===== src/rtl/wb_stage_if.sv =====
// Bundle for wb_stage: MEM-stage handshake, data-memory load response,
// register-file write / forwarding port, status pulses and FSM debug state.
//
// Handshake: an instruction moves from MEM into wb_stage on a clock edge
// where in_valid && in_ready are both 1. The payload (in_wb_sel, in_rd,
// in_rd_we, in_funct3, in_alu_res, in_pc_plus4) must be stable while
// in_valid is 1. in_ready depends only on wb_stage state, never on in_valid.
// ld_rsp_valid is a single-cycle pulse with no back-pressure.
interface wb_stage_if #(
  parameter int XLEN = 32
);
  logic            in_valid;
  logic            in_ready;
  logic [1:0]      in_wb_sel;
  logic [4:0]      in_rd;
  logic            in_rd_we;
  logic [2:0]      in_funct3;
  logic [XLEN-1:0] in_alu_res;
  logic [XLEN-1:0] in_pc_plus4;
  logic            ld_rsp_valid;
  logic [XLEN-1:0] ld_rsp_data;
  logic            rf_we;
  logic [4:0]      rf_waddr;
  logic [XLEN-1:0] rf_wdata;
  logic            fwd_valid;
  logic            ld_err;
  logic            spurious_rsp;
  logic            dbg_state;

  // Upstream side: MEM stage plus data-memory response source
  modport master (
    output in_valid, in_wb_sel, in_rd, in_rd_we, in_funct3,
           in_alu_res, in_pc_plus4, ld_rsp_valid, ld_rsp_data,
    input  in_ready, rf_we, rf_waddr, rf_wdata, fwd_valid,
           ld_err, spurious_rsp, dbg_state
  );

  // wb_stage side
  modport slave (
    input  in_valid, in_wb_sel, in_rd, in_rd_we, in_funct3,
           in_alu_res, in_pc_plus4, ld_rsp_valid, ld_rsp_data,
    output in_ready, rf_we, rf_waddr, rf_wdata, fwd_valid,
           ld_err, spurious_rsp, dbg_state
  );
endinterface


===== src/rtl/wb_stage.sv =====
// rv32 writeback stage. Selects the writeback source from wb_sel, waits for
// and formats load responses, and drives one registered register-file write
// port that also serves as the forwarding bus for the hazard unit.
module wb_stage #(
  parameter int XLEN       = 32,
  parameter int LD_TIMEOUT = 15
) (
  input logic        clk,
  input logic        rst,
  wb_stage_if.slave  bus
);

  localparam int CW = $clog2(LD_TIMEOUT + 1);

  localparam logic [1:0] SEL_MEM  = 2'b00;
  localparam logic [1:0] SEL_ALU  = 2'b01;
  localparam logic [1:0] SEL_PC4  = 2'b10;

  localparam logic [2:0] F3_LB  = 3'b000;
  localparam logic [2:0] F3_LH  = 3'b001;
  localparam logic [2:0] F3_LW  = 3'b010;
  localparam logic [2:0] F3_LBU = 3'b100;
  localparam logic [2:0] F3_LHU = 3'b101;

  typedef enum logic [0:0] {
    IDLE    = 1'b0,
    WAIT_LD = 1'b1
  } state_t;

  // State and latched load context
  state_t          r_state;
  logic [CW-1:0]   r_cnt;
  logic [4:0]      r_rd;
  logic [2:0]      r_funct3;
  logic [1:0]      r_off;

  // Registered outputs
  logic            r_rf_we;
  logic [4:0]      r_rf_waddr;
  logic [XLEN-1:0] r_rf_wdata;
  logic            r_ld_err;
  logic            r_spurious;

  // Next-state values
  state_t          w_state_nxt;
  logic [CW-1:0]   w_cnt_nxt;
  logic [4:0]      w_rd_nxt;
  logic [2:0]      w_funct3_nxt;
  logic [1:0]      w_off_nxt;
  logic            w_we_nxt;
  logic [4:0]      w_waddr_nxt;
  logic [XLEN-1:0] w_wdata_nxt;
  logic            w_err_nxt;
  logic            w_spur_nxt;

  // Load formatting
  logic [7:0]      w_ld_byte;
  logic [15:0]     w_ld_half;
  logic [XLEN-1:0] w_ld_fmt;
  logic            w_ld_bad;
  logic            w_in_wr_ok;
  logic            w_timeout;

  // A write only happens for a real destination register
  assign w_in_wr_ok = bus.in_rd_we && (bus.in_rd != 5'd0);

  // Last WAIT_LD cycle before the load is abandoned
  assign w_timeout = (r_cnt == CW'(LD_TIMEOUT - 1));

  // Pick the addressed byte and half out of the aligned response word
  always_comb begin
    w_ld_byte = bus.ld_rsp_data[7:0];
    case (r_off)
      2'd0:    w_ld_byte = bus.ld_rsp_data[7:0];
      2'd1:    w_ld_byte = bus.ld_rsp_data[15:8];
      2'd2:    w_ld_byte = bus.ld_rsp_data[23:16];
      default: w_ld_byte = bus.ld_rsp_data[31:24];
    endcase
    w_ld_half = r_off[1] ? bus.ld_rsp_data[31:16] : bus.ld_rsp_data[15:0];
  end

  // Sign/zero extend by load size and flag misaligned or unknown sizes
  always_comb begin
    w_ld_fmt = bus.ld_rsp_data;
    w_ld_bad = 1'b0;
    case (r_funct3)
      F3_LB:  w_ld_fmt = {{(XLEN-8){w_ld_byte[7]}}, w_ld_byte};
      F3_LBU: w_ld_fmt = {{(XLEN-8){1'b0}}, w_ld_byte};
      F3_LH: begin
        w_ld_fmt = {{(XLEN-16){w_ld_half[15]}}, w_ld_half};
        w_ld_bad = r_off[0];
      end
      F3_LHU: begin
        w_ld_fmt = {{(XLEN-16){1'b0}}, w_ld_half};
        w_ld_bad = r_off[0];
      end
      F3_LW: begin
        w_ld_fmt = bus.ld_rsp_data;
        w_ld_bad = (r_off != 2'd0);
      end
      default: begin
        w_ld_fmt = bus.ld_rsp_data;
        w_ld_bad = 1'b1;
      end
    endcase
  end

  // FSM next state plus next values of every registered output
  always_comb begin
    w_state_nxt  = r_state;
    w_cnt_nxt    = r_cnt;
    w_rd_nxt     = r_rd;
    w_funct3_nxt = r_funct3;
    w_off_nxt    = r_off;
    w_we_nxt     = 1'b0;
    w_waddr_nxt  = r_rf_waddr;
    w_wdata_nxt  = r_rf_wdata;
    w_err_nxt    = 1'b0;
    w_spur_nxt   = 1'b0;

    case (r_state)
      IDLE: begin
        // A response with no load outstanding is reported, never written
        w_spur_nxt = bus.ld_rsp_valid;
        w_cnt_nxt  = '0;
        if (bus.in_valid) begin
          case (bus.in_wb_sel)
            SEL_ALU: begin
              if (w_in_wr_ok) begin
                w_we_nxt    = 1'b1;
                w_waddr_nxt = bus.in_rd;
                w_wdata_nxt = bus.in_alu_res;
              end
            end
            SEL_PC4: begin
              if (w_in_wr_ok) begin
                w_we_nxt    = 1'b1;
                w_waddr_nxt = bus.in_rd;
                w_wdata_nxt = bus.in_pc_plus4;
              end
            end
            SEL_MEM: begin
              // Stores/fence/system carry rd_we=0 and retire here.
              // Loads to x0 still wait so their response is consumed.
              if (bus.in_rd_we) begin
                w_rd_nxt     = bus.in_rd;
                w_funct3_nxt = bus.in_funct3;
                w_off_nxt    = bus.in_alu_res[1:0];
                w_state_nxt  = WAIT_LD;
              end
            end
            default: ;
          endcase
        end
      end

      WAIT_LD: begin
        if (bus.ld_rsp_valid) begin
          w_state_nxt = IDLE;
          w_cnt_nxt   = '0;
          if (w_ld_bad) begin
            w_err_nxt = 1'b1;
          end else if (r_rd != 5'd0) begin
            w_we_nxt    = 1'b1;
            w_waddr_nxt = r_rd;
            w_wdata_nxt = w_ld_fmt;
          end
        end else if (w_timeout) begin
          w_state_nxt = IDLE;
          w_cnt_nxt   = '0;
          w_err_nxt   = 1'b1;
        end else begin
          w_cnt_nxt = r_cnt + 1'b1;
        end
      end

      default: begin
        w_state_nxt = IDLE;
        w_cnt_nxt   = '0;
      end
    endcase
  end

  // FSM state register; reset abandons any outstanding load
  always_ff @(posedge clk or negedge rst) begin
    if (!rst) begin
      r_state <= IDLE;
      r_cnt   <= '0;
    end else begin
      r_state <= w_state_nxt;
      r_cnt   <= w_cnt_nxt;
    end
  end

  // Latched load context, only meaningful while in WAIT_LD
  always_ff @(posedge clk or negedge rst) begin
    if (!rst) begin
      r_rd     <= 5'd0;
      r_funct3 <= 3'd0;
      r_off    <= 2'd0;
    end else begin
      r_rd     <= w_rd_nxt;
      r_funct3 <= w_funct3_nxt;
      r_off    <= w_off_nxt;
    end
  end

  // Registered write port and status pulses
  always_ff @(posedge clk or negedge rst) begin
    if (!rst) begin
      r_rf_we    <= 1'b0;
      r_rf_waddr <= 5'd0;
      r_rf_wdata <= '0;
      r_ld_err   <= 1'b0;
      r_spurious <= 1'b0;
    end else begin
      r_rf_we    <= w_we_nxt;
      r_rf_waddr <= w_waddr_nxt;
      r_rf_wdata <= w_wdata_nxt;
      r_ld_err   <= w_err_nxt;
      r_spurious <= w_spur_nxt;
    end
  end

  assign bus.in_ready     = (r_state == IDLE);
  assign bus.rf_we        = r_rf_we;
  assign bus.rf_waddr     = r_rf_waddr;
  assign bus.rf_wdata     = r_rf_wdata;
  assign bus.fwd_valid    = r_rf_we;
  assign bus.ld_err       = r_ld_err;
  assign bus.spurious_rsp = r_spurious;
  assign bus.dbg_state    = r_state;

endmodule

===== src/flat_wrapper.sv =====
// flat-port wrapper written by rule: the top's interface ports become plain ports
module wb_stage_flat 
#(
  parameter int XLEN       = 32,
  parameter int LD_TIMEOUT = 15
)
  (clk, rst, bus_in_valid, bus_in_wb_sel, bus_in_rd, bus_in_rd_we, bus_in_funct3, bus_in_alu_res, bus_in_pc_plus4, bus_ld_rsp_valid, bus_ld_rsp_data, bus_in_ready, bus_rf_we, bus_rf_waddr, bus_rf_wdata, bus_fwd_valid, bus_ld_err, bus_spurious_rsp, bus_dbg_state);
  wb_stage_if #(.XLEN(XLEN)) bus_i ();
  input logic clk;
  input logic rst;
  input wire logic [$bits(bus_i.in_valid)-1:0] bus_in_valid;
  input wire logic [$bits(bus_i.in_wb_sel)-1:0] bus_in_wb_sel;
  input wire logic [$bits(bus_i.in_rd)-1:0] bus_in_rd;
  input wire logic [$bits(bus_i.in_rd_we)-1:0] bus_in_rd_we;
  input wire logic [$bits(bus_i.in_funct3)-1:0] bus_in_funct3;
  input wire logic [$bits(bus_i.in_alu_res)-1:0] bus_in_alu_res;
  input wire logic [$bits(bus_i.in_pc_plus4)-1:0] bus_in_pc_plus4;
  input wire logic [$bits(bus_i.ld_rsp_valid)-1:0] bus_ld_rsp_valid;
  input wire logic [$bits(bus_i.ld_rsp_data)-1:0] bus_ld_rsp_data;
  output wire logic [$bits(bus_i.in_ready)-1:0] bus_in_ready;
  output wire logic [$bits(bus_i.rf_we)-1:0] bus_rf_we;
  output wire logic [$bits(bus_i.rf_waddr)-1:0] bus_rf_waddr;
  output wire logic [$bits(bus_i.rf_wdata)-1:0] bus_rf_wdata;
  output wire logic [$bits(bus_i.fwd_valid)-1:0] bus_fwd_valid;
  output wire logic [$bits(bus_i.ld_err)-1:0] bus_ld_err;
  output wire logic [$bits(bus_i.spurious_rsp)-1:0] bus_spurious_rsp;
  output wire logic [$bits(bus_i.dbg_state)-1:0] bus_dbg_state;
  assign bus_i.in_valid = bus_in_valid;
  assign bus_i.in_wb_sel = bus_in_wb_sel;
  assign bus_i.in_rd = bus_in_rd;
  assign bus_i.in_rd_we = bus_in_rd_we;
  assign bus_i.in_funct3 = bus_in_funct3;
  assign bus_i.in_alu_res = bus_in_alu_res;
  assign bus_i.in_pc_plus4 = bus_in_pc_plus4;
  assign bus_i.ld_rsp_valid = bus_ld_rsp_valid;
  assign bus_i.ld_rsp_data = bus_ld_rsp_data;
  assign bus_in_ready = bus_i.in_ready;
  assign bus_rf_we = bus_i.rf_we;
  assign bus_rf_waddr = bus_i.rf_waddr;
  assign bus_rf_wdata = bus_i.rf_wdata;
  assign bus_fwd_valid = bus_i.fwd_valid;
  assign bus_ld_err = bus_i.ld_err;
  assign bus_spurious_rsp = bus_i.spurious_rsp;
  assign bus_dbg_state = bus_i.dbg_state;
  wb_stage #(.XLEN(XLEN), .LD_TIMEOUT(LD_TIMEOUT)) u_core (.clk(clk), .rst(rst), .bus(bus_i));
endmodule

===== config.mk =====
export PLATFORM = asap7
export DESIGN_NAME = wb_stage_flat
export DESIGN_NICKNAME = d
export VERILOG_FILES = /design/src/rtl/wb_stage_if.sv /design/src/rtl/wb_stage.sv /design/src/flat_wrapper.sv
export SDC_FILE = /design/constraint.sdc
export NUM_CORES = 1
export LEC_CHECK = 0
export ABC_AREA = 1
export BUFFER_PORTS_ARGS = -buffer_cell BUFx2_ASAP7_75t_R
export CORE_UTILIZATION = 48
export CORNER = BC
export CTS_CLUSTER_SIZE = 24
export DETAILED_ROUTE_END_ITERATION = 8
export PLACE_DENSITY = 0.85
export RECOVER_POWER = 50
export SETUP_SLACK_MARGIN = 10.0
export SLEW_MARGIN = 20
export SYNTH_ARGS = -nofsm -noshare
export SYNTH_HDL_FRONTEND = slang
export SYNTH_SLANG_ARGS = --single-unit

===== constraint.sdc =====
# times in ps, capacitances in fF
create_clock -name clk -period 200 [get_ports clk]
set_clock_uncertainty 5 [all_clocks]
set_input_delay 20 -clock clk [delete_from_list [all_inputs] [get_ports clk]]
set_output_delay 20 -clock clk [all_outputs]
set_load 0.5 [all_outputs]

==> results.py, run 1 <==
metrics = {
    "outcome": {
        "status": "finished with violations",
        "violations": "negative hold slack, negative setup slack",
    },
    "logic_synthesis": {
        "netlist_area_um2": 63.1,
        "ys_seq_elements": 55,
        "ys_async_sr_fraction_pct": 100,
        "synth_flop_cell": "DFFASRHQNx1",
        "yosysUniqueCellTypes": 32,
        "ys_top_cells_by_area": "DFFASRHQNx1 (33%), NOR2x1 (13%), OA21x2 (9.1%)",
        "yosysWarnings": 1,
        "synth_top_area_share_pct": 33.1,
        "ys_top_cells_by_count": "NOR2x1 (95), INVx1 (71), AO21x1 (62)",
        "synth_top_area_cell": "DFFASRHQNx1",
        "ys_seq_area_share_pct": 33.1,
        "syn_inst": 517,
        "yosys.cell_count.top_type": "NOR2x1",
        "avgSynthCellArea_um2": 0.122,
    },
    "power_and_ir_drop": {
        "ir_drop_mv": 7.94,
        "power-per-cell-area_nw_per_um2": 20600,
        "power_mw": 1.82,
        "power.leakage_nw": 48.5,
    },
    "clocking": {
        "numCtsBuffers": 5,
        "ctsRootBufferMaster": "BUFx4",
        "max-clock-path-buffers": 2,
        "clkSlewWorstSetupHoldPaths_ps": 23,
        "h-tree-depth": 2,
        "cts.sinks": 55,
        "insertion_delay_ps": 44,
        "cts_tree": "built",
    },
    "sta": {
        "worst_pin_slew_ps": 94.2,
        "whs_ps": -0.00509,
        "slew_headroom_pct": 70.6,
        "finalSetupTns_ps": -167,
        "drv_slew": 0,
        "final-hold-violation-count": 1,
        "worst_slack_ps": -9.16,
        "fin_crit_ps": 209,
        "setup_viol": 34,
        "post-route-period-util_pct": 105,
        "timing.fmax_ghz": 4.78,
        "rsz0062_at_grt": "yes",
    },
    "placed_design": {
        "dpl_worst_slack_ps": -4.00,
        "io_buffers": 153,
        "placed_cells": 805,
        "dp_hpwl_um": 1290,
        "gp_congestion": 0.618,
    },
    "die": {
        "dieArea_um2": 181,
        "die_h_um": 13.5,
        "die_x_um": 13.5,
        "core_um2": 129,
        "rows": 42,
        "io_pins": 154,
        "start_util_pct": 48.8,
    },
    "detailed_routing": {
        "wl_per_cell_um": 1.98,
        "drt-total-wl_um": 1800,
        "drcViolationCount": 0,
        "drtIter0Drc": 90,
        "drtPass1Iterations": 3,
        "antenna_left": 0,
        "vias": 5951,
        "viasPerCell": 6.55,
    },
    "min_path": {
        "hp-class": "primary input to flip-flop",
        "min_from": "bus_ld_rsp_data[3]",
    },
    "critical_path": {
        "startpoint": "u_core.r_off[1]",
        "arrival_ps": 236,
        "r2r_cells": 9,
        "worstPathMaxFanout": 22,
        "crit_required_ps": 227,
        "end_kind": "flip-flop",
        "endpoint": "u_core.bus.rf_waddr[0]",
        "reg2reg_slack_ps": -9,
        "r2r-start": "u_core.r_off[1]",
        "cp-start-kind": "flip-flop",
        "r2r_end": "u_core.bus.rf_waddr[0]",
        "crit_type": "flip-flop to flip-flop",
    },
    "global_route": {
        "grt_usage_pct": 11.7,
        "grt_pass1_vias": 5714,
        "grt-ovfl-total": 0,
        "grt_max_degree": 34,
        "grt_pass1_wl_um": 2700,
    },
    "cells_and_area": {
        "final_cells": 908,
        "drive_above_1_share_pct": 46.7,
        "area_growth_pct": 40.0,
        "n_antenna_cell": 0,
        "nNetsFinal": 934,
    },
    "flow_run": {
        "cap_violations": 0,
    },
}
registers in the layout (all words and copies together), names as in the netlist, 2 cells and up:
signal,count
u_core.bus.rf_wdata,32
u_core.bus.rf_waddr,5
u_core.r_rd,5
u_core.r_cnt,4
u_core.r_funct3,3
u_core.r_off,2
layout make-up:
class	instances	area, µm²
Sequential cell	55	20.8
Timing Repair Buffer	280	23.2
Tap cell	84	2.45
Multi-Input combinational cell	351	35.1
Inverter	75	3.47
Clock buffer	8	0.933
Tie cell	55	2.41
Fill cell	602	40.9
power breakdown:
part	switching, mW	internal [mW]	total (mW)
registers	0.0668	0.520	0.587
logic	0.505	0.488	0.994
clock network	0.130	0.112	0.241
total	0.702	1.12	1.82
worst min-delay path by stage:
stage          slack [ps]                 endpoint  cells past startpoint
2_1_floorplan          -2     u_core.bus.dbg_state                      0
3_3_place_gp           31       u_core.r_funct3[0]                      2
4_1_cts               0.2   u_core.bus.rf_wdata[3]                      5
6_report           -0.005   u_core.bus.rf_wdata[3]                      5
3_5_place_dp           30       u_core.r_funct3[0]                      2
5_1_grt               0.8  u_core.bus.rf_wdata[21]                      5
repair_timing:
item                                   in CTS  in global routing
gates resized for setup                    21                  7
endpoints found under the hold margin      75                  0
hold buffers                               69                  0
setup endpoints to repair                  39                 39
setup buffers                              10                 13
gates cloned                                3                  0
pin swaps                                   1                  0
logic make-up (layout without fill, tap and decap cells):
family	after synthesis	count (layout)	share of synthesized area [%]
xor+xnor	2	2	0.532
buf+inv	110	363	11.8
flops	55	55	33.1
simple gates	152	152	21.5
compound gates	197	197	33.1
other cells	1	55	0.0693
critical path: stages (launching register included):
cell and delay (ps):
DFFASRHQNx1 49, BUFx3 19, NAND2x1 8, OA21x2 18
NOR2x1 10, NAND2x1 12, NAND2x2 15, BUFx24 25
NOR2x1 11, AO21x1 14
cell usage in the layout, fill, tap and decap left out, types with 13 or more instances in the layout:
master	instances
AND2x2	20
AO21x1	62
AOI21x1	35
BUFx2	223
BUFx3	39
BUFx6f	13
DFFASRHQNx1	55
INVx1	68
NAND2x1	21
NOR2x1	92
OA21x2	56
OAI21x1	25
TIEHIx1	55
routing by layer:
layer	vias up	wire length [µm]	GRT usage [%]
M1	2220	-	-
M2	3117	555	24.5
M3	505	909	25.1
M4	109	228	3.13
M5	0	104	4.36
M6	0	0	0
M7	-	0	0
per-stage QoR:
stage	util (%)	instance area (µm²)	hold WS, ps
2_1_floorplan	-	65.4	-1.90
3_3_place_gp	60.9	78.7	30.5
3_5_place_dp	60.9	78.7	30.4
4_1_cts	67.2	86.8	0.164
5_1_grt	68.3	88.3	0.816
6_report	68.3	88.3	-0.00509
No activity file was read; power rests on OpenSTA's default activity.
==> run 2: changes to the inputs <==
CORE_UTILIZATION = 52   (was 48)
PLACE_DENSITY = 0.87   (was 0.85)
clock period = 260 ps   (was 200 ps; I/O delays follow)
==> run 2 against run 1 <==
The flow now finishes without violations. Fmax decreased by 16%. Register-to-register slack better by 21 ps. Worst hold slack gained 1.1 ps. Clock power shrank 37%. Via count decreased by 11%. First-iteration DRC count decreased by 11%. Non-clock buffer count fell by 97. Sequential power fell by 23%. Global-route usage down 0.81 points. Wire length fell by 15%. Final cell count down 11%. Die area is 6.6% lower. Critical path type unchanged. Critical endpoint is now u_core.bus.rf_wdata[18]. Largest power group unchanged.
==> results.py, run 2 (synthesized netlist as in run 1, its figures left out) <==
metrics = {
    "outcome": {
        "status": "completed",
    },
    "detailed_routing": {
        "wl_m2_um": 480,
        "drtPass1Iterations": 3,
        "dr_wl_m4_um": 218,
        "maxUsedRoutingLayer": "M5",
        "drt-total-wl_um": 1530,
        "wl_per_cell_um": 1.89,
        "drtIter0Drc": 80,
        "viasPerCell": 6.58,
        "wl_m3_um": 751,
        "drcViolationCount": 0,
        "vias": 5301,
        "antenna_left": 0,
    },
    "die": {
        "start_util_pct": 53.3,
        "dieArea_um2": 169,
        "rows": 40,
        "die_h_um": 13.0,
        "io_pins": 154,
        "die_x_um": 13.0,
        "core_um2": 118,
    },
    "power_and_ir_drop": {
        "seq_power_share_pct": 35.8,
        "power-per-cell-area_nw_per_um2": 16200,
        "power.internal_mw": 0.761,
        "switchingPower_mw": 0.506,
        "power_mw": 1.27,
        "ir_drop_mv": 7.86,
        "combPwrFrac_pct": 52.1,
        "pwr-share-clk_pct": 12.1,
        "power.leakage_nw": 38.7,
        "switching_share_pct": 39.9,
    },
    "sta": {
        "finalSetupTns_ps": 0,
        "slew_headroom_pct": 42.5,
        "final-hold-violation-count": 0,
        "fin_crit_ps": 249,
        "post-route-period-util_pct": 95.6,
        "worst_pin_slew_ps": 184,
        "timing.fmax_ghz": 4.02,
        "drv_slew": 0,
        "setup_viol": 0,
        "rsz0062_at_grt": "no",
    },
    "global_route": {
        "grt_max_degree": 56,
        "grt-ovfl-total": 0,
        "grt_pass1_vias": 5180,
        "grt_pass1_wl_um": 2380,
        "grt_usage_pct": 10.9,
    },
    "clocking": {
        "max-clock-path-buffers": 2,
        "h-tree-depth": 2,
        "ctsRootBufferMaster": "BUFx4",
        "clkSlewWorstSetupHoldPaths_ps": 23,
        "cts_tree": "built",
        "cts.sinks": 55,
        "numCtsBuffers": 5,
        "insertion_delay_ps": 44,
    },
    "critical_path": {
        "r2r-start": "u_core.r_funct3[1]",
        "cp-start-kind": "flip-flop",
        "arrival_ps": 274,
        "worstPathMaxFanout": 55,
        "crit_type": "flip-flop to flip-flop",
        "reg2reg_slack_ps": 11,
        "end_kind": "flip-flop",
        "r2r_cells": 10,
        "r2r_end": "u_core.bus.rf_wdata[18]",
        "crit_required_ps": 286,
    },
    "min_path": {
        "whs_path_depth": 3,
        "holdPathEnd": "u_core.r_rd[3]",
        "hp-class": "primary input to flip-flop",
        "min_from": "bus_in_rd[3]",
    },
    "cells_and_area": {
        "fillers": 632,
        "layout_common_cells": "BUFx2 (171), NOR2x1 (95), INVx1 (70)",
        "nNetsFinal": 837,
        "largest_reg_flops": 32,
        "area_growth_pct": 23.9,
        "n_antenna_cell": 0,
        "final_common_cell": "BUFx2",
        "drive_above_1_share_pct": 38.6,
    },
    "placed_design": {
        "dp_hpwl_um": 1190,
        "gp_congestion": 0.581,
        "io_buffers": 153,
    },
    "flow_run": {
        "cap_violations": 0,
    },
}
[run 2: changes by cell type in the layout (fill, tap and decap cells not counted), moves of 3 or more]
| cell | before | now |
|---|---|---|
| NOR2x1 | 92 | 95 |
| BUFx2 | 223 | 171 |
| BUFx3 | 39 | 10 |
| BUFx12f | 3 | 0 |
| BUFx6f | 13 | 2 |
| NOR2x2 | 4 | 1 |
[run 2: area by class of cell]
type	count	area, µm²	area share, %
flip-flops and latches	55	20.8	26.7
well taps	80	2.33	2.98
clock inverters	1	0.0729	0.0932
multi-input cells	351	34.8	44.5
clock buffers	6	0.583	0.746
tie cells	55	2.41	3.08
repair buffers	183	13.8	17.6
inverters	75	3.41	4.36
[run 2: repair_timing]
item,4_1_cts,5_1_grt
endpoints found under the hold margin,11,4
gates resized for setup,0,3
endpoints found under the setup margin,0,21
hold buffers,12,4
setup buffers,0,1
[run 2: how the worst max path moves through the flow]
stage          slack (ps)            startpoint  cells past startpoint                       to
2_1_floorplan          57       u_core.r_off[1]                      9  u_core.bus.rf_wdata[22]
3_3_place_gp           31    u_core.r_funct3[0]                      9   u_core.bus.rf_wdata[1]
6_report               11    u_core.r_funct3[1]                     10  u_core.bus.rf_wdata[18]
5_1_grt                 8  u_core.bus.dbg_state                      4            bus_dbg_state
3_5_place_dp           24    u_core.r_funct3[0]                      9   u_core.bus.rf_wdata[7]
4_1_cts                12  u_core.bus.dbg_state                      4            bus_dbg_state
[run 2: per-layer routing]
layer	GRT usage (%)	vias up
M2	23.5	2755
M5	3.36	0
M3	23.5	437
M4	2.85	86
M7	0	-
M6	0	0
M1	-	2023
[run 2: through the flow]
stage                     area, µm²  worst slack, ps  util, %  hold WS [ps]  std cells
after detailed placement       76.2             23.9     64.4          33.5        782
after floorplan                65.4             57.4        -          4.10        571
after global routing           78.2             7.88     66.0         0.160        806
final                          78.2             11.5     66.0          1.05        806
after CTS                      77.7             12.1     65.7        0.0543        801
after global placement         76.2             31.0     64.4          33.4        782
[run 2: power by group through the flow]
stage	sequential (mW)	combinational, mW	clock (mW)
CTS	0.456	0.654	0.155
finish	0.454	0.660	0.153
floorplan	0.452	0.508	0
global route	0.459	0.692	0.162
global placement	0.463	0.639	0
detailed placement	0.465	0.647	0
[run 2: worst max-delay path: stages (launching register included)]
cell and delay, ps:
DFFASRHQNx1 55, INVx5 11, NOR2x2 16, INVx3 12, OAI21x1 11, NOR2x1 11, NAND2x1 11, NAND2x2 11
BUFx10 24, NOR2x1 20, AOI21x1 13
==> run 3: changes to the inputs <==
--- a/config.mk
+++ b/config.mk
@@ -15,4 +15,5 @@
 export RECOVER_POWER = 50
 export SETUP_SLACK_MARGIN = 10.0
+export SKIP_LAST_GASP = 1
 export SLEW_MARGIN = 20
 export SYNTH_ARGS = -nofsm -noshare
--- a/constraint.sdc
+++ b/constraint.sdc
@@ -4,3 +4,3 @@
 set_input_delay 26 -clock clk [delete_from_list [all_inputs] [get_ports clk]]
 set_output_delay 26 -clock clk [all_outputs]
-set_load 0.5 [all_outputs]
+set_load 10 [all_outputs]
==> run 3 against run 2 <==
The flow now finishes with violations (negative hold slack). Highest routed layer unchanged. Power is 24% higher. First-iteration DRC count is 10% lower. Critical endpoint is now u_core.bus.rf_wdata[0]. Register-to-register slack better by 2 ps. Clock power is 27% higher. Worst hold slack worse by 2.5 ps. Core utilization is 0.44 points higher. Sequential share of layout area is 0.18 points lower.
==> results.py, run 3 (synthesized netlist as in run 1, its figures left out) <==
metrics = {
    "placed_design": {
        "io_buffers": 153,
        "dp_hpwl_um": 1200,
        "gp_congestion": 0.582,
        "dpl_worst_slack_ps": 22.7,
    },
    "critical_path": {
        "startpoint": "u_core.r_funct3[1]",
        "cp.depth": 10,
        "crit_required_ps": 286,
        "crit_type": "flip-flop to flip-flop",
        "r2r_cells": 10,
        "cp_cell_sequence": "INVx5 -> NOR2x2 -> INVx3 -> OAI21x1 -> NOR2x1 -> NAND2x1 -> NAND2x2 -> BUFx8 -> NOR2x1 -> AOI21x1",
        "slowest_stage": "DFFASRHQNx1",
        "cp_num_buf_inv": 3,
        "end_kind": "flip-flop",
        "arrival_ps": 272,
        "max_stage_delay_ps": 55,
        "r2r_end": "u_core.bus.rf_wdata[0]",
        "crit_top_cell": "NOR2x1",
        "reg2reg_slack_ps": 13,
        "endpoint": "u_core.bus.rf_wdata[0]",
        "cpLargestDelayFamily": "simple AND/OR/NAND/NOR gates",
        "cp-start-kind": "flip-flop",
        "r2r-start": "u_core.r_funct3[1]",
        "worstPathMaxFanout": 55,
    },
    "sta": {
        "setup_viol": 0,
        "timing.fmax_ghz": 4.05,
        "whs_ps": -1.42,
        "slew_headroom_pct": 33.5,
        "fin_crit_ps": 247,
        "worst_slack_ps": 13.2,
        "rsz0062_at_grt": "no",
        "drv_slew": 0,
        "worst_pin_slew_ps": 213,
        "post-route-period-util_pct": 94.9,
        "finalSetupTns_ps": 0,
        "final-hold-violation-count": 4,
    },
    "die": {
        "io_pins": 154,
        "dieArea_um2": 169,
        "core_um2": 118,
        "die_x_um": 13.0,
        "rows": 40,
        "die_h_um": 13.0,
        "start_util_pct": 53.3,
    },
    "clocking": {
        "max-clock-path-buffers": 2,
        "h-tree-depth": 2,
        "cts.sinks": 55,
        "clkSlewWorstSetupHoldPaths_ps": 23,
        "cts_tree": "built",
        "numCtsBuffers": 5,
        "insertion_delay_ps": 45,
        "ctsRootBufferMaster": "BUFx4",
    },
    "cells_and_area": {
        "multi_input_area_um2": 34.8,
        "final_common_cell": "BUFx2",
        "drive_above_1_share_pct": 38.7,
        "regArea_um2": 20.8,
        "fillers": 642,
        "layout_common_cells": "BUFx2 (170), NOR2x1 (95), INVx1 (71)",
        "n_antenna_cell": 0,
        "nNetsFinal": 839,
        "largest_reg_flops": 32,
        "area_growth_pct": 24.8,
    },
    "power_and_ir_drop": {
        "power.leakage_nw": 39.3,
        "ir_drop_mv": 9.76,
        "power-per-cell-area_nw_per_um2": 20000,
    },
    "outcome": {
        "status": "finished with violations",
        "violations": "negative hold slack",
    },
    "global_route": {
        "grt_max_degree": 56,
        "grt-ovfl-total": 0,
        "grt_pass1_vias": 5134,
        "grt_usage_pct": 11.0,
        "grt_pass1_wl_um": 2390,
    },
    "detailed_routing": {
        "viasPerCell": 6.58,
        "drtIter0Drc": 72,
        "wl_per_cell_um": 1.89,
        "antenna_left": 0,
        "drtPass1Iterations": 4,
        "drcViolationCount": 0,
        "vias": 5327,
        "drt-total-wl_um": 1530,
    },
    "min_path": {
        "hp-class": "primary input to asynchronous set/reset pin",
    },
    "flow_run": {
        "cap_violations": 0,
    },
}
[run 3: changes by cell type in the layout (fill, tap and decap cells not counted)]
| cell | before | now |
|---|---|---|
| BUFx10 | 1 | 0 |
| BUFx12 | 0 | 1 |
| BUFx2 | 171 | 170 |
| BUFx3 | 10 | 11 |
| BUFx6f | 2 | 3 |
| BUFx8 | 0 | 2 |
| INVx1 | 70 | 71 |
| INVx2 | 3 | 2 |
[run 3: power breakdown]
| group | total, mW | internal, mW | switching [mW] |
|---|---|---|---|
| combinational | 0.926 | 0.311 | 0.615 |
| sequential | 0.455 | 0.401 | 0.0537 |
| clock | 0.194 | 0.0919 | 0.102 |
| total | 1.58 | 0.804 | 0.771 |
[run 3: worst min-delay path by stage]
stage | start | end | slack [ps]
CTS | bus_in_alu_res[0] | u_core.r_off[0] | 0.09
floorplan | rst | u_core.bus.dbg_state | 4
global placement | u_core.bus.rf_wdata[3] | u_core.bus.rf_wdata[3] | 33
finish | rst | u_core.bus.rf_wdata[26] | -1
detailed placement | u_core.bus.rf_wdata[3] | u_core.bus.rf_wdata[3] | 34
global route | bus_in_rd[3] | u_core.r_rd[3] | 0.3
[run 3: area by class of cell]
type                    instances  share of cell area (%)
multi-input cells             351                    44.2
flip-flops and latches         55                    26.5
repair buffers                185                    17.7
inverters                      75                    4.32
tie cells                      55                    3.06
well taps                      80                    2.96
clock buffers                   7                    1.17
clock inverters                 1                  0.0926
[run 3: repair_timing]
action | in CTS | in global routing
hold endpoints to repair | 11 | 3
hold buffers | 14 | 3
gates resized for setup | 0 | 1
endpoints found under the setup margin | 0 | 10
setup buffers | 0 | 1
[run 3: layer usage]
layer	vias to the layer above	wire length, µm	global-route usage (%)
M1	2028	-	-
M2	2825	478	23.9
M3	395	764	23.3
M4	79	215	3.13
M5	0	68	3.04
M6	0	0	0
M7	-	0	0
[run 3: through the flow]
stage	cells	utilization (%)	instance area [µm²]	power (mW)
after global placement	783	64.5	76.4	1.37
after CTS	805	66.2	78.4	1.57
after floorplan	571	-	65.4	1.22
final	809	66.5	78.7	1.58
after detailed placement	783	64.5	76.4	1.38
after global routing	809	66.5	78.7	1.62
